Note: the PDK is modified. The flow below ran on IHP SG13G2 with a modified .lib file, in which the cells' delays, pin capacitances and power were randomly rescaled. The results are therefore not those of the original IHP SG13G2. The other PDK files (.lef, .gds, wire RC) are unchanged.

<file path="config.mk">
export PLATFORM = ihp-sg13g2
export DESIGN_NAME = pixel_loader
export DESIGN_NICKNAME = d
export VERILOG_FILES = /design/src/rtl/pixel_loader.sv
export SDC_FILE = /design/constraint.sdc
export NUM_CORES = 1
export LEC_CHECK = 0
export ABC_AREA = 1
export BUFFER_PORTS_ARGS = -buffer_cell sg13g2_buf_2
export CAP_MARGIN = 20
export CORE_AREA = 22 22 174 177
export CTS_BUF_LIST = sg13g2_buf_8 sg13g2_buf_16
export DETAILED_ROUTE_END_ITERATION = 6
export DIE_AREA = 0 0 196 199
export LIB_FILES = /design/modified/sg13g2_stdcell_typ_1p20V_25C.lib
export RECOVER_POWER = 25
export REMOVE_ABC_BUFFERS = 1
export SYNTH_ARGS = -nofsm -noshare
export SYNTH_HDL_FRONTEND = slang
export SYNTH_SLANG_ARGS = --single-unit
export TNS_END_PERCENT = 10
</file>
<file path="constraint.sdc">
create_clock -name clk -period 1.7 [get_ports clk]
set_clock_uncertainty 0.1 [all_clocks]
set_input_delay 0.34 -clock clk [delete_from_list [all_inputs] [get_ports clk]]
set_output_delay 0.34 -clock clk [all_outputs]
set_load 0.02 [all_outputs]
</file>
<file path="src/rtl/pixel_loader.sv">
// Byte-stream to 32-bit word packer feeding the RAM_pixels write port.
// Four accepted bytes form one word, written to consecutive addresses until an image is stored.

module pixel_lane (
    input  logic       clk,
    input  logic       reset,
    input  logic       ld,
    input  logic [7:0] din,
    output logic [7:0] q
);
    always_ff @(posedge clk or posedge reset) begin
        if (reset)   q <= '0;
        else if (ld) q <= din;
    end
endmodule

module pixel_loader #(
    parameter int          ADDR_W    = 18,
    parameter int          IMG_WORDS = 16384,
    parameter int unsigned BASE_ADDR = 0
) (
    input  logic              clk,
    input  logic              reset,
    input  logic              start,
    input  logic              abort,
    input  logic [7:0]        in_data,
    input  logic              in_valid,
    output logic              in_ready,
    output logic              wren,
    output logic [ADDR_W-1:0] wraddress,
    output logic [31:0]       data,
    output logic              busy,
    output logic              done
);
    localparam int NUM_LANES = 4;
    localparam int CW        = $clog2(IMG_WORDS + 1);

    typedef enum logic [1:0] {IDLE, FILL, WRITE, DONE} state_t;

    state_t                    state;
    logic [1:0]                byte_idx;
    logic [CW-1:0]             word_cnt;
    logic [ADDR_W-1:0]         addr;
    logic                      hs;
    logic [NUM_LANES-1:0][7:0] lanes;

    assign hs = (state == FILL) && in_valid && !abort;

    always_ff @(posedge clk or posedge reset) begin
        if (reset) begin
            state    <= IDLE;
            byte_idx <= '0;
            word_cnt <= '0;
            addr     <= ADDR_W'(BASE_ADDR);
        end else begin
            case (state)
                IDLE, DONE: if (start) begin
                    state    <= FILL;
                    byte_idx <= '0;
                    word_cnt <= '0;
                    addr     <= ADDR_W'(BASE_ADDR);
                end
                FILL: begin
                    if (abort) state <= IDLE;
                    else if (in_valid) begin
                        byte_idx <= byte_idx + 2'd1;
                        if (byte_idx == 2'd3) state <= WRITE;
                    end
                end
                WRITE: begin
                    if (abort) state <= IDLE;
                    else begin
                        addr     <= addr + ADDR_W'(1);
                        word_cnt <= word_cnt + CW'(1);
                        state    <= (word_cnt == CW'(IMG_WORDS - 1)) ? DONE : FILL;
                    end
                end
                default: state <= IDLE;
            endcase
        end
    end

    // Lane i captures the i-th byte of the word; stale lanes after an abort are overwritten before any write.
    for (genvar i = 0; i < NUM_LANES; i++) begin : g_lane
        pixel_lane u_lane (
            .clk   (clk),
            .reset (reset),
            .ld    (hs && (byte_idx == 2'(i))),
            .din   (in_data),
            .q     (lanes[i])
        );
    end

    assign data      = lanes;
    assign wraddress = addr;
    assign in_ready  = (state == FILL);
    assign wren      = (state == WRITE);
    assign busy      = (state == FILL) || (state == WRITE);
    assign done      = (state == DONE);
endmodule

</file>
<file path="ihp-sg13g2_excerpts/config.mk">
# Some lines of ihp-sg13g2/config.mk
# A value set with ?= is a default, which the design's own settings replace.
export DONT_USE_CELLS += \
sg13g2_lgcp_1 \
sg13g2_sighold \
sg13g2_slgcp_1 \
sg13g2_dfrbp_2
export IO_PLACER_V ?= Metal2
export IO_PLACER_H ?= Metal3
export MIN_ROUTING_LAYER    ?= Metal2
export MAX_ROUTING_LAYER    ?= Metal5
</file>
<file path="ihp-sg13g2_excerpts/tech.lef">
# Some lines of ihp-sg13g2/lef/sg13g2_tech.lef
LAYER Metal1
  TYPE ROUTING ;
  DIRECTION HORIZONTAL ;
  PITCH 0.42 ;
  WIDTH 0.16 ;
END Metal1
LAYER Metal2
  TYPE ROUTING ;
  DIRECTION VERTICAL ;
  PITCH 0.48 ;
  WIDTH 0.20 ;
END Metal2
LAYER Metal3
  TYPE ROUTING ;
  DIRECTION HORIZONTAL ;
  PITCH 0.42 ;
  WIDTH 0.20 ;
END Metal3
LAYER Metal4
  TYPE ROUTING ;
  DIRECTION VERTICAL ;
  PITCH 0.48 ;
  WIDTH 0.20 ;
END Metal4
LAYER Metal5
  TYPE ROUTING ;
  DIRECTION HORIZONTAL ;
  PITCH 0.42 ;
  WIDTH 0.20 ;
END Metal5
# Some lines of ihp-sg13g2/lef/sg13g2_stdcell.lef
SITE CoreSite
  CLASS CORE ;
  SIZE 0.48 BY 3.78 ;
END CoreSite
</file>
<file path="ihp-sg13g2_excerpts/setRC.tcl">
# Some lines of ihp-sg13g2/setRC.tcl
# Resistance in kohm and capacitance in pF, per um of wire. Final timing uses extracted values instead.
set_layer_rc -layer Metal2 -resistance 2.53519E-03 -capacitance 1.69121E-04
set_layer_rc -layer Metal3 -resistance 1.54329E-03 -capacitance 1.82832E-04
set_layer_rc -layer Metal4 -resistance 6.31424E-04 -capacitance 1.66454E-04
set_layer_rc -layer Metal5 -resistance 6.84051E-04 -capacitance 8.57431E-05
set_wire_rc -signal -resistance 2.07259E-03 -capacitance 1.73072E-04
set_wire_rc -clock -resistance 2.48603E-03 -capacitance 1.44812E-04
</file>
<file path="ihp-sg13g2_excerpts/modified/cells.lib">
/* modified .lib (not the original values) */
/* An excerpt, not the whole library; the values are the modified ones that the flow read. Cells:
   for some kinds of gate, the type with the most total area after synthesis of the first run. It
   also covers part of the worst setup path after synthesis of the first run. Some of that path's
   arcs have their delay table, with only the index points near the path's slews and loads. Further
   tables are examples, with their first few index points only. Other cells, attributes and tables
   are omitted. */
/* /design/modified/sg13g2_stdcell_typ_1p20V_25C.lib (modified) */
library (sg13g2_stdcell_typ_1p20V_25C) {
  delay_model : table_lookup;
  capacitive_load_unit (1,pf);
  leakage_power_unit : "1pW";
  time_unit : "1ns";
  voltage_unit : "1V";
  nom_voltage : 1.2;
  power_lut_template (POWER_7x7ds1) {
    variable_1 : input_transition_time;
    variable_2 : total_output_net_capacitance;
  }
  lu_table_template (TIMING_DELAY_7x7ds1) {
    variable_1 : input_net_transition;
    variable_2 : total_output_net_capacitance;
  }
  power_lut_template (passive_POWER_7x1ds1) {
    variable_1 : input_transition_time;
  }
  cell (sg13g2_a21oi_1) {
    area : 9.072;
    cell_leakage_power : 90.4368;
    pin (Y) {
      direction : "output";
      function : "!((A1*A2)+B1)";
      timing () {
        related_pin : "A1";
        timing_sense : negative_unate;
        timing_type : combinational;
        cell_rise (TIMING_DELAY_7x7ds1) {
          index_1 ("0.0186, 0.0966, 0.174");
          index_2 ("0.001, 0.0234");
          values ( \
            "0.0647361, 0.24661", \
            "0.100254, 0.291404", \
            "0.119697, 0.329064" \
          );
        }
      }
    }
    pin (A1) {
      direction : "input";
      capacitance : 0.00247141;
      rise_capacitance : 0.00244845;
      fall_capacitance : 0.00249437;
    }
    pin (A2) {
      direction : "input";
      capacitance : 0.00250058;
      rise_capacitance : 0.00253857;
      fall_capacitance : 0.00246259;
    }
    pin (B1) {
      direction : "input";
      capacitance : 0.0023602;
      rise_capacitance : 0.00241802;
      fall_capacitance : 0.00230239;
    }
  }
  cell (sg13g2_and3_1) {
    area : 12.7008;
    cell_leakage_power : 93.8637;
    pin (X) {
      direction : "output";
      function : "(A*B*C)";
      timing () {
        related_pin : "A";
        timing_sense : positive_unate;
        timing_type : combinational;
        cell_rise (TIMING_DELAY_7x7ds1) {
          index_1 ("0.0186, 0.0966, 0.174");
          index_2 ("0.001, 0.0234");
          values ( \
            "0.0970924, 0.178749", \
            "0.131436, 0.213643", \
            "0.156437, 0.240302" \
          );
        }
      }
    }
    pin (A) {
      direction : "input";
      capacitance : 0.00291608;
      rise_capacitance : 0.00290789;
      fall_capacitance : 0.00292425;
    }
    pin (B) {
      direction : "input";
      capacitance : 0.00289157;
      rise_capacitance : 0.00294001;
      fall_capacitance : 0.00284313;
    }
    pin (C) {
      direction : "input";
      capacitance : 0.00290085;
      rise_capacitance : 0.0029631;
      fall_capacitance : 0.0028386;
    }
  }
  cell (sg13g2_buf_4) {
    area : 14.5152;
    cell_leakage_power : 408.198;
    pin (X) {
      direction : "output";
      function : "A";
      timing () {
        related_pin : "A";
        timing_sense : positive_unate;
        timing_type : combinational;
        cell_rise (TIMING_DELAY_7x7ds1) {
          index_1 ("0.0186, 0.0966");
          index_2 ("0.001, 0.0936, 0.156");
          values ( \
            "0.0687368, 0.142078, 0.184779", \
            "0.109185, 0.183673, 0.226153" \
          );
        }
      }
    }
    pin (A) {
      direction : "input";
      capacitance : 0.0029247;
      rise_capacitance : 0.00304877;
      fall_capacitance : 0.00280064;
    }
  }
  cell (sg13g2_dfrbpq_1) {
    area : 48.9888;
    cell_leakage_power : 352.256;
    pin (Q) {
      direction : "output";
      function : "IQ";
      timing () {
        related_pin : "CLK";
        timing_sense : non_unate;
        timing_type : rising_edge;
        cell_rise (TIMING_DELAY_7x7ds1) {
          index_1 ("0.0186, 0.0966, 0.174");
          index_2 ("0.0234, 0.039");
          values ( \
            "0.276945, 0.33109", \
            "0.324627, 0.378918", \
            "0.356563, 0.410839" \
          );
        }
      }
    }
    pin (CLK) {
      direction : "input";
      capacitance : 0.0026035;
      rise_capacitance : 0.00279119;
      fall_capacitance : 0.00238453;
      internal_power () {
        rise_power (passive_POWER_7x1ds1) {
          index_1 ("0.0186, 0.0966, 0.174");
          values ( \
            "0.00729089, 0.00703593, 0.00705335" \
          );
        }
      }
    }
    pin (D) {
      direction : "input";
      capacitance : 0.00133444;
      rise_capacitance : 0.00132496;
      fall_capacitance : 0.00134394;
    }
    pin (RESET_B) {
      direction : "input";
      capacitance : 0.00478146;
      rise_capacitance : 0.00479079;
      fall_capacitance : 0.00477368;
    }
    ff (IQ,IQN) {
      clear : "RESET_B'";
      clocked_on : "CLK";
      next_state : "D";
    }
  }
  cell (sg13g2_inv_1) {
    area : 5.4432;
    cell_leakage_power : 54.8128;
    pin (Y) {
      direction : "output";
      function : "!(A)";
      timing () {
        related_pin : "A";
        timing_sense : negative_unate;
        timing_type : combinational;
        cell_rise (TIMING_DELAY_7x7ds1) {
          index_1 ("0.0186, 0.0966");
          index_2 ("0.001, 0.0234");
          values ( \
            "0.0193308, 0.0798031", \
            "0.0374434, 0.119736" \
          );
        }
      }
    }
    pin (A) {
      direction : "input";
      capacitance : 0.00289612;
      rise_capacitance : 0.00294839;
      fall_capacitance : 0.00284387;
    }
  }
  cell (sg13g2_nand2_1) {
    area : 7.2576;
    cell_leakage_power : 67.4338;
    pin (Y) {
      direction : "output";
      function : "!(A*B)";
      timing () {
        related_pin : "A";
        timing_sense : negative_unate;
        timing_type : combinational;
        cell_rise (TIMING_DELAY_7x7ds1) {
          index_1 ("0.0186, 0.0966");
          index_2 ("0.001, 0.0234");
          values ( \
            "0.0213549, 0.0816487", \
            "0.0410833, 0.121742" \
          );
        }
      }
      internal_power () {
        related_pin : "B";
        rise_power (POWER_7x7ds1) {
          index_1 ("0.0186, 0.0966, 0.174");
          index_2 ("0.001, 0.0234");
          values ( \
            "0.00105498, 0.00113478", \
            "0.000972477, 0.00106115", \
            "0.0010354, 0.0010278" \
          );
        }
      }
    }
    pin (A) {
      direction : "input";
      capacitance : 0.00227988;
      rise_capacitance : 0.00231284;
      fall_capacitance : 0.00224693;
    }
    pin (B) {
      direction : "input";
      capacitance : 0.00235271;
      rise_capacitance : 0.00244586;
      fall_capacitance : 0.00225956;
    }
  }
  cell (sg13g2_nor2_1) {
    area : 7.2576;
    cell_leakage_power : 97.0205;
    pin (Y) {
      direction : "output";
      function : "!(A+B)";
    }
    pin (A) {
      direction : "input";
      capacitance : 0.00282783;
      rise_capacitance : 0.00280133;
      fall_capacitance : 0.00285434;
    }
    pin (B) {
      direction : "input";
      capacitance : 0.00271473;
      rise_capacitance : 0.00278328;
      fall_capacitance : 0.00264617;
    }
  }
  cell (sg13g2_nor2b_1) {
    area : 9.072;
    pin (Y) {
      direction : "output";
      function : "!(A+!B_N)";
      timing () {
        related_pin : "A";
        timing_sense : negative_unate;
        timing_type : combinational;
        cell_rise (TIMING_DELAY_7x7ds1) {
          index_1 ("0.0186, 0.0966");
          index_2 ("0.001, 0.0234");
          values ( \
            "0.035322, 0.168088", \
            "0.0582541, 0.20336" \
          );
        }
      }
    }
    pin (A) {
      direction : "input";
      capacitance : 0.00271884;
      rise_capacitance : 0.00278756;
      fall_capacitance : 0.00265011;
    }
    pin (B_N) {
      direction : "input";
      capacitance : 0.00210731;
      rise_capacitance : 0.0021354;
      fall_capacitance : 0.00207924;
    }
  }
  cell (sg13g2_nor2b_2) {
    area : 12.7008;
    pin (Y) {
      direction : "output";
      function : "!(A+!B_N)";
      timing () {
        related_pin : "A";
        timing_sense : negative_unate;
        timing_type : combinational;
        cell_rise (TIMING_DELAY_7x7ds1) {
          index_1 ("0.0966, 0.174");
          index_2 ("0.001, 0.0468, 0.078");
          values ( \
            "0.0513053, 0.202243, 0.292557", \
            "0.0617032, 0.235822, 0.327424" \
          );
        }
      }
    }
    pin (A) {
      direction : "input";
      capacitance : 0.00527463;
      rise_capacitance : 0.00542002;
      fall_capacitance : 0.00512926;
    }
    pin (B_N) {
      direction : "input";
      capacitance : 0.00249284;
      rise_capacitance : 0.00253427;
      fall_capacitance : 0.00245141;
    }
  }
  cell (sg13g2_o21ai_1) {
    area : 9.072;
    cell_leakage_power : 81.0496;
    pin (Y) {
      direction : "output";
      function : "!((A1+A2)*B1)";
      timing () {
        related_pin : "A1";
        timing_sense : negative_unate;
        timing_type : combinational;
        cell_rise (TIMING_DELAY_7x7ds1) {
          index_1 ("0.0186, 0.0966, 0.174");
          index_2 ("0.001, 0.0234, 0.039");
          values ( \
            "0.0775361, 0.259407, 0.383941", \
            "0.110604, 0.296997, 0.42186", \
            "0.132105, 0.329167, 0.454487" \
          );
        }
      }
      internal_power () {
        related_pin : "B1";
        rise_power (POWER_7x7ds1) {
          index_1 ("0.0186, 0.0966");
          index_2 ("0.001, 0.0234");
          values ( \
            "0.0012083, 0.00157471", \
            "0.00109887, 0.00140631" \
          );
        }
      }
    }
    pin (A1) {
      direction : "input";
      capacitance : 0.00377614;
      rise_capacitance : 0.00387988;
      fall_capacitance : 0.00367239;
    }
    pin (A2) {
      direction : "input";
      capacitance : 0.00374147;
      rise_capacitance : 0.00395084;
      fall_capacitance : 0.0035321;
    }
    pin (B1) {
      direction : "input";
      capacitance : 0.00359479;
      rise_capacitance : 0.00369557;
      fall_capacitance : 0.003494;
    }
  }
}
</file>
(results with the modified .lib)
Word-level counts from Yosys, hierarchy flattened

Cells that the tools add are included.

Bits in registers: 69
Input bits: 13
Word-level logic and storage cells: 57

Add/subtract/negate cells: 3
Equal/unequal tests: 13
Muxes and demuxes: 17
Reductions and logical operators: 16

Operators by type and width:

| kind                                                  | number |
|---|---|
| 2-to-1 mux 18 bit                                     | 2 |
| case mux 18 bit (2 select lines)                      | 1 |
| 2-to-1 mux 15 bit                                     | 2 |
| case mux 15 bit (2 select lines)                      | 1 |
| adder 18 x 1 -> 18 bit, second input constant         | 1 |
| 2-to-1 mux 2 bit                                      | 9 |
| adder 15 x 1 -> 15 bit, second input constant         | 1 |
| == test 15 x 14 -> 1 bit, second input constant       | 1 |
| == test 2 bit, second input constant                  | 4 |
| inequality test 2 bit, second input constant          | 4 |
| logical AND 1 bit                                     | 6 |
| case mux 2 bit (3 select lines)                       | 1 |
| AND reduction 3 bit                                   | 2 |
| == test 2 x 1 -> 1 bit, second input constant         | 2 |
| zero test 2 bit                                       | 2 |
| case mux 2 bit (2 select lines)                       | 1 |
| AND reduction 4 bit                                   | 1 |
| nonzero test 2 bit                                    | 2 |
| inequality test 3 x 2 -> 1 bit, second input constant | 1 |
| inequality test 3 bit, second input constant          | 1 |
| adder 2 x 1 -> 2 bit, second input constant           | 1 |
| OR reduction 2 bit                                    | 1 |
| zero test 1 bit                                       | 1 |
| logical OR 1 bit                                      | 1 |

Depth between registers and ports, before layout

Gate-level depths: netlist of the first run.

Depth after elaboration: 5
Mapped depth: 12

Hierarchy

From an unflattened synthesis of the first run, not the netlist that was laid out.

Cells, all modules: 388
Area total of the unflattened synthesis: 6261.5 um^2

By module, submodules not included:

| module       | times used | cells each | area an instance (um^2) | seq. area each (um^2) |
|---|---|---|---|---|
| pixel_loader | 1          | 248        | 3423.8                  | 1812.6 |
| pixel_lane   | 4          | 35         | 709.4                   | 391.9 |

Least setup slack after synthesis of the first run

No wires, ideal clock.

Kind: reg-to-reg
From: reg addr[1], in the netlist wraddress[1]
To: reg addr[17], in the netlist wraddress[17]
Setup time: 150 ps
Arrival time: 973 ps
Required time: 1450 ps
Path slack: 476 ps
Stages on the path, launching flop included: 10
Path buffers: 0
Clock period less this slack: 1224 ps
Cells stage by stage: dfrbpq_1 -> nand2_1 -> nor2_1 -> nand2_1 -> nor2b_1 -> nand3_1 -> nor2b_2 -> nand3_1 -> nand2_1 -> nor2b_1

Longest elaborated chain between the ends: 3

RTL lines:

| element                          | RTL line | RTL |
|---|---|---|
| from (decl)                      | 43       | `logic [ADDR_W-1:0] addr;` |
| from (signal assigned)           | 54       | `addr <= ADDR_W'(BASE_ADDR);` |
| from (signal assigned)           | 61       | `addr <= ADDR_W'(BASE_ADDR);` |
| from (signal assigned)           | 73       | `addr <= addr + ADDR_W'(1);` |
| adder 18 x 1 -> 18 bit           | 73       |  |
| 2-to-1 mux 18 bit                | 71       | `if (abort) state <= IDLE;` |
| case mux 18 bit (2 select lines) | 56       | `case (state)` |

Every way passes these cells. The select of a mux whose other input is x is not followed.
A chain may end at the register's enable or synchronous reset.

Worst setup path in the final report of the first run

From: reg state[1]
To: reg g_lane[0].u_lane.q[1]

Longest elaborated chain between the ends: 4

RTL lines:

| element                         | RTL line | RTL |
|---|---|---|
| from (decl)                     | 40       | `state_t state;` |
| from (signal assigned)          | 75       | `state <= (word_cnt == CW'(IMG_WORDS - 1)) ? DONE : FILL;` |
| == test 2 x 1 -> 1 bit          | 47       | `assign hs = (state == FILL) && in_valid && !abort;` |
| logical AND 1 bit (2 in series) | 47       |  |
| logical AND 1 bit               | 88       | `.ld (hs && (byte_idx == 2'(i))),` |
| to (signal assigned)            | 13       | `else if (ld) q <= din;` |
| to (decl)                       | 9        | `output logic [7:0] q` |

Every way passes these cells.

Cells and area after synthesis of the first run, for the excerpt's cell types

Instances and area:

| cell type        | number | area (um^2) |
|---|---|---|
| dfrbpq_1         | 69     | 3380.2 |
| nand2_1          | 76     | 551.6 |
| o21ai_1          | 40     | 362.9 |
| inv_1            | 62     | 337.5 |
| nor2_1           | 22     | 159.7 |
| a21oi_1          | 17     | 154.2 |
| buf_4            | 4      | 58.1 |
| nor2b_1          | 6      | 54.4 |
| and3_1           | 2      | 25.4 |
| nor2b_2          | 2      | 25.4 |
| other types (14) | 56     | 551.6 |
| total            | 356    | 5660.9 |

Worst setup path after synthesis of the first run, arc by arc

No wires, ideal clock.

Kind: reg-to-reg
Clock arrival at the launching flip-flop: 0.0000 ns

Arcs:

| cell type | arc    | edges      | input slew (ns) | load capacitance (pF) | arc delay (ns) |
|---|---|---|---|---|---|
| dfrbpq_1  | CLK->Q | rise->rise | 0.0000          | 0.0277                | 0.2805 |
| nand2_1   | A->Y   | rise->fall | 0.1505          | 0.0057                | 0.0836 |
| nor2_1    | A->Y   | fall->rise | 0.0631          | 0.0023                | 0.0634 |
| nand2_1   | A->Y   | rise->fall | 0.0441          | 0.0044                | 0.0496 |
| nor2b_1   | A->Y   | fall->rise | 0.0394          | 0.0069                | 0.0773 |
| nand3_1   | A->Y   | rise->fall | 0.0786          | 0.0149                | 0.1444 |
| nor2b_2   | A->Y   | fall->rise | 0.1404          | 0.0074                | 0.0800 |
| nand3_1   | A->Y   | rise->fall | 0.0685          | 0.0045                | 0.0777 |
| nand2_1   | A->Y   | fall->rise | 0.0723          | 0.0021                | 0.0387 |
| nor2b_1   | B_N->Y | rise->rise | 0.0287          | 0.0013                | 0.0781 |

Arrival time: 0.9733 ns
Required time: 1.4497 ns
Path slack: 0.4764 ns

(results with the modified .lib)
==> results of run 1 <==
[registers in the layout (all words and copies together), names as in the netlist]
name / flops
byte_idx: 2
state: 2
g_lane.u_lane.q: 32
wraddress: 18
word_cnt: 15
[synthesized netlist by cell type, types with 4 or more instances]
master and instances:
nand3_1 15, nor3_1 10, nor2b_1 6, nor2_1 22, o21ai_1 40, nand2b_1 8, nand4_1 4, nand2_1 76
a21oi_1 17, dfrbpq_1 69, buf_1 5, inv_1 62, buf_4 4
[how the worst min path moves through the flow]
stage	depth (start not counted)	start	slack, ns	endpoint
global placement	2	g_lane[0].u_lane.q[4]	0.23	g_lane[0].u_lane.q[4]
finish	3	in_data[6]	0.24	g_lane[1].u_lane.q[6]
CTS	3	in_data[6]	0.22	g_lane[1].u_lane.q[6]
detailed placement	2	g_lane[1].u_lane.q[7]	0.24	g_lane[1].u_lane.q[7]
global route	3	in_data[6]	0.23	g_lane[1].u_lane.q[6]
floorplan	2	word_cnt[13]	0.23	word_cnt[13]
[kinds of logic after synthesis]
family	Yosys count	share of synthesized area, %
AO/OA/AOI/OAI	58	9.36
buffers and inverters	73	8.21
flip-flops	69	59.7
AND/OR/NAND/NOR	156	22.7
[worst max-delay path: stages, from the launching register on]
cell      delay (ns)
dfrbpq_1        0.24
inv_1           0.04
nand2_1         0.06
inv_1           0.08
nand2_1         0.11
nor2_2          0.12
nand3_1         0.24
buf_1           0.19
o21ai_1         0.12
[metrics by stage]
stage               std cells  power [µW]  setup slack [ns]  setup TNS [ns]  instance area (µm²)
finish                    467        4420             0.235               0                 7150
CTS                       467        4480             0.214               0                 7150
global placement          439        2900             0.203               0                 6340
detailed placement        439        2920             0.209               0                 6340
floorplan                 345        2470            -0.119           -8.24                 5530
global route              467        4680            0.0570               0                 7150
[routing by layer]
layer / share of wire [%] / vias up / routed length (µm)
Metal3: 42 / 35 / 4790
Metal4: 1.3 / 0 / 147
Metal2: 57 / 1142 / 6470
Metal5: 0 / - / 0
Metal1: - / 1388 / -
[layout make-up]
type | count | share of cell area, %
multi-input combinational | 214 | 25.4
sequential | 69 | 47.3
clock inverter | 11 | 0.838
clock buffer | 17 | 10.5
timing repair buffer | 94 | 11.2
inverter | 62 | 4.72
[power by group through the flow]
| stage | combinational [µW] | sequential, µW | clock [µW] |
|---|---|---|---|
| after floorplan | 366 | 2110 | 0 |
| after global placement | 956 | 1940 | 0 |
| after detailed placement | 967 | 1960 | 0 |
| after CTS | 977 | 1950 | 1560 |
| after global routing | 1080 | 1980 | 1620 |
| final | 948 | 1940 | 1520 |
==> metrics.log, run 1 <==
INFO  metric critical_path_launch_point_type = register
INFO  metric internal_power = slightly above 3000 µW
INFO  metric cp_data_required_time = ~1.7 ns
INFO  metric grtUsageTotal = under 10%
INFO  metric cts_tree = done
INFO  metric drt_drc_violations_left = 0
INFO  metric first_pass_drt_iterations = 4
INFO  metric detail_route.wirelength = between 10000 and 15000 µm
INFO  metric avgRoutedWirePerCell = roughly 24 µm
INFO  metric grt_start_max_net_pins = 17
INFO  metric num_tap_cells = 0
INFO  metric vias_per_cell = about 5.5
INFO  metric synth-seq-cells = 69
INFO  metric clk_transition_reported_paths = 0.02 ns
INFO  metric grt_util_metal2 = between 10% and 20%
INFO  metric num_vias = between 2000 and 3000
INFO  metric ctsHoldBuffers = 0
INFO  metric tritoncts.num_buffers = 17
INFO  metric gr-total-overflow = 0
INFO  metric final_common_cell = nand2_1
INFO  metric clkPwrFrac = between 30% and 40%
INFO  metric floorplan.core_area = between 20000 and 25000 µm²
INFO  metric ctsLongestPathBuffers = 2
INFO  metric fanout_violations = 1
INFO  metric worstMarginPinSlew = about 0.25 ns
INFO  metric dieWidth = 196 µm
INFO  metric p_comb_share = between 20 and 25%
INFO  metric areaGrowthSynthToFinish = 26.2%
INFO  metric initial_utilization = ~25%
INFO  metric failing_checks = max-fanout violations
INFO  metric synth_area_leader_cell = dfrbpq_1
INFO  metric post_synth_inst_count = 356
INFO  metric antenna-diode-count = 0
INFO  metric design.die.area = 39000 µm²
INFO  metric fin_worst_hold_slack = between 0.2 and 0.25 ns
INFO  metric antenna_found_initial = 0
INFO  metric capturing_element_of_the_worst_setup_path = g_lane[0].u_lane.q[1]
INFO  metric drv.max_cap_violation_count = 0
INFO  metric timing.rr.start = state[1]
INFO  metric outcome = finished with violations
INFO  metric p_per_area = 618 nW/µm²
INFO  metric min_period_over_period = between 80% and 90%
INFO  metric unrepaired_setup_endpoints_after_global_routing = no
INFO  metric worst_setup_path_end_kind = register
INFO  metric synthDominantCellAreaShare = between 50% and 60%
INFO  metric routability_congestion_estimate = between 0.5 and 0.6
INFO  metric syn_area_per_cell = between 15 and 20 µm²
INFO  metric cts.root.buffer_cell = buf_8
INFO  metric type_of_the_worst_min_delay_path = in2reg
INFO  metric insertion_delay = around 0.25 ns
INFO  metric synthTopCellsByArea = dfrbpq_1 60%, nand2_1 9.7%, o21ai_1 6.4%
INFO  metric p_sw = ~1300 µW
INFO  metric drt.antenna.violating_nets = 0
INFO  metric timing_max_transition_violations_final = 0
INFO  metric drt_iter0_drc = 100
INFO  metric count_of_fill_cells_added_during_filler_insertion = between 1500 and 2000
INFO  metric post_synth_num_cell_types = 24
INFO  metric relSlewSlack = 90.2%
INFO  metric syn-cell-area = 5660 µm²
INFO  metric rows = 40
INFO  metric timing.critical_path.fanout_max = 8
INFO  metric capture_point_of_the_worst_reg_to_reg_path = g_lane[0].u_lane.q[1]
INFO  metric grt_most_used_layer = Metal2
INFO  metric use_metal3 = 6.18%
INFO  metric synth_flop_type = dfrbpq_1
INFO  metric largest_voltage_drop_on_the_vdd_net = 5090 µV
INFO  metric worstSetupStartpoint = state[1]
INFO  metric cellLeakagePower = roughly 0.82 µW
INFO  metric fin_util = 31.2%
INFO  metric tritoncts_num_sinks = 69
INFO  metric die-height = roughly 200 µm
INFO  metric reg2regPathDepth = 8
INFO  metric layout_common_cells = 76 x nand2_1, 73 x inv_1, 69 x dfrbpq_1
INFO  metric regArea = between 3000 and 4000 µm²
INFO  metric placement.io_buffers = 66
INFO  metric setup.worst_path.class = reg2reg
INFO  metric post_cts.repair.setup_buffers = 0
INFO  metric yosys_warnings = 1
INFO  metric power.share.sequential = ~44%
INFO  metric achievable_freq = 682 MHz
INFO  metric multi_input_comb_area = between 1500 and 2000 µm²
INFO  metric critical_path_arrival = between 1 and 1.5 ns
INFO  metric top_level_ports = 67
INFO  metric place.detailed.hpwl = 8920 µm
INFO  metric sequential_fraction_of_the_synthesis_area = 59.7%
INFO  metric r2r_slack = roughly 0.23 ns
INFO  metric cts_resized = 0
INFO  metric post_route_cells_drive_above_1_share = between 20 and 25%
INFO  metric grt_util_metal4 = 0%
INFO  metric setup_violations = 0
INFO  metric first_global_vias = approximately 2600
INFO  metric switching_share = a little over 30%
INFO  metric first_pass_grt_wire_length = between 15000 and 20000 µm
INFO  metric post-route-min-period = 1.47 ns
INFO  metric finalHoldViolCount = 0
INFO  metric fin_nets = about 470
INFO  metric clock_tree.htree_level_count = 4
Power figures use the tool's default switching activity.
==> run 2, diff against run 1 <==
--- a/config.mk
+++ b/config.mk
@@ -6,6 +6,7 @@
 export NUM_CORES = 1
 export LEC_CHECK = 0
 export ABC_AREA = 1
+export ABC_CLOCK_PERIOD_IN_PS = 1700
 export BUFFER_PORTS_ARGS = -buffer_cell sg13g2_buf_2
 export CAP_MARGIN = 20
 export CORE_AREA = 22 22 174 177
@@ -14,7 +15,6 @@
 export DIE_AREA = 0 0 196 199
 export LIB_FILES = /design/modified/sg13g2_stdcell_typ_1p20V_25C.lib
 export RECOVER_POWER = 25
-export REMOVE_ABC_BUFFERS = 1
 export SYNTH_ARGS = -nofsm -noshare
 export SYNTH_HDL_FRONTEND = slang
 export SYNTH_SLANG_ARGS = --single-unit
(results with the modified .lib)
==> metrics.log, run 2 (synthesis gave the netlist of run 1 again) <==
INFO  metric timing_max_transition_violations_final = 0
INFO  metric grtUsageTotal = about 4%
INFO  metric type_of_the_worst_min_delay_path = reg2reg
INFO  metric areaGrowthSynthToFinish = 26.0%
INFO  metric fin_nets = roughly 470
INFO  metric cts_resized = 0
INFO  metric worst_setup_path_end_kind = register
INFO  metric place.detailed.hpwl = ~9300 µm
INFO  metric achievable_freq = approximately 680 MHz
INFO  metric drt_iter0_drc = between 90 and 100
INFO  metric post_route_cells_drive_above_1_share = 20.0%
INFO  metric registers.top_by_ff_count = g_lane.u_lane.q
INFO  metric final_cells = approximately 470
INFO  metric routability_congestion_estimate = 0.560
INFO  metric avgRoutedWirePerCell = ~25 µm
INFO  metric metal2_wirelength = 5910 µm
INFO  metric design.die.area = between 30000 and 40000 µm²
INFO  metric vias_per_cell = between 5 and 6
INFO  metric outcome = finished with violations
INFO  metric clk_transition_reported_paths = around 0.020 ns
INFO  metric dpl.cell_count = approximately 440
INFO  metric cts_tree = done
INFO  metric clock_tree.htree_level_count = 4
INFO  metric metal3_wirelength = around 5400 µm
INFO  metric post-route-min-period = between 1 and 1.5 ns
INFO  metric ctsLongestPathBuffers = 2
INFO  metric largest_voltage_drop_on_the_vdd_net = around 9100 µV
INFO  metric grt_start_max_net_pins = 17
INFO  metric rows = 40
INFO  metric p_per_area = 620 nW/µm²
INFO  metric antenna-diode-count = 0
INFO  metric r2r_slack = 0.22 ns
INFO  metric final_common_cell = nand2_1
INFO  metric cp_data_required_time = ~1.7 ns
INFO  metric setup.worst_path.class = reg2reg
INFO  metric worstMarginPinSlew = slightly below 0.3 ns
INFO  metric floorplan.core_area = 22900 µm²
INFO  metric unrepaired_setup_endpoints_after_global_routing = no
INFO  metric first_global_vias = about 2600
INFO  metric critical_path_launch_point_type = register
INFO  metric ctsHoldBuffers = 0
INFO  metric drv.max_cap_violation_count = 0
INFO  metric timing.critical_path.fanout_max = 8
INFO  metric drt_drc_violations_left = 0
INFO  metric finalHoldViolCount = 0
INFO  metric post_cts.repair.setup_buffers = 0
INFO  metric detail_route.wirelength = around 11000 µm
INFO  metric totalNegativeSetupSlack = 0 ns
INFO  metric tritoncts_num_sinks = 69
INFO  metric gr-total-overflow = 0
INFO  metric relSlewSlack = between 80% and 90%
INFO  metric first_pass_drt_iterations = 4
INFO  metric critical_path_arrival = between 1 and 1.5 ns
INFO  metric num_tap_cells = 0
INFO  metric placement.io_buffers = 66
INFO  metric min_period_over_period = 86.9%
INFO  metric cellLeakagePower = approximately 0.82 µW
INFO  metric cts.root.buffer_cell = buf_8
INFO  metric count_of_fill_cells_added_during_filler_insertion = roughly 1500
INFO  metric fanout_violations = 1
INFO  metric insertion_delay = roughly 0.25 ns
INFO  metric drt.antenna.violating_nets = 0
INFO  metric layout_common_cells = 76 x nand2_1, 73 x inv_1, 69 x dfrbpq_1
INFO  metric antenna_found_initial = 0
INFO  metric initial_utilization = 24.7%
INFO  metric largest_register_ffs = 32
INFO  metric setup_violations = 0
INFO  metric failing_checks = max-fanout violations
INFO  metric tritoncts.num_buffers = 17
INFO  metric top_level_ports = 67
INFO  metric wl_metal4 = 168 µm
INFO  metric num_vias = ~2500
INFO  metric die-height = between 150 and 200 µm
INFO  metric first_pass_grt_wire_length = 17700 µm
INFO  metric multi_input_comb_area = between 1500 and 2000 µm²
INFO  metric dieWidth = between 150 and 200 µm
INFO  metric regArea = about 3400 µm²
INFO  metric synth.net_count = around 370
-- run 2: final timing paths --
check,from,endpoint,cells past startpoint
setup / recovery,state[1],g_lane[0].u_lane.q[1],8
hold reg to reg,g_lane[3].u_lane.q[3],g_lane[3].u_lane.q[3],2
min in group asynchronous,reset,g_lane[2].u_lane.q[2],2
setup reg to reg,state[1],g_lane[0].u_lane.q[1],8
hold / removal,g_lane[3].u_lane.q[3],g_lane[3].u_lane.q[3],2
max in group asynchronous,reset,wraddress[9],4
-- run 2: per-layer routing --
| metal | global-route usage (%) | part of all wire, % |
|---|---|---|
| Metal3 | 6.97 | 47 |
| Metal5 | 0 | 0 |
| Metal2 | 9.66 | 52 |
| Metal4 | 0 | 1.5 |
-- run 2: through the flow --
step | power [µW] | instance area, µm² | setup WS, ns | hold slack [ns] | utilization [%]
after floorplan | 2510 | 5660 | 0.452 | 0.227 | -
after global placement | 2900 | 6320 | 0.258 | 0.232 | 27.6
after detailed placement | 2940 | 6320 | 0.190 | 0.241 | 27.6
after CTS | 4480 | 7130 | 0.219 | 0.232 | 31.1
after global routing | 4680 | 7130 | 0.0796 | 0.266 | 31.1
final | 4420 | 7130 | 0.222 | 0.245 | 31.1
-- run 2: cell type report --
class / instances / area share, %
clock buffers: 17 / 10.5
clock inverters: 11 / 0.840
inverters: 62 / 4.73
multi-input cells: 214 / 25.5
flip-flops and latches: 69 / 47.4
repair buffers: 92 / 11.0
-- run 2: power breakdown --
group	internal, µW	total (µW)	switching (µW)
sequential	1810	1960	145
clock	1010	1530	519
combinational	258	938	680
-- run 2: critical path: stages, from the launching register on --
cell	delay, ns
dfrbpq_1	0.25
inv_1	0.04
nand2_1	0.07
inv_1	0.07
nand2_1	0.09
nor2_2	0.11
nand3_1	0.28
buf_1	0.18
o21ai_1	0.12
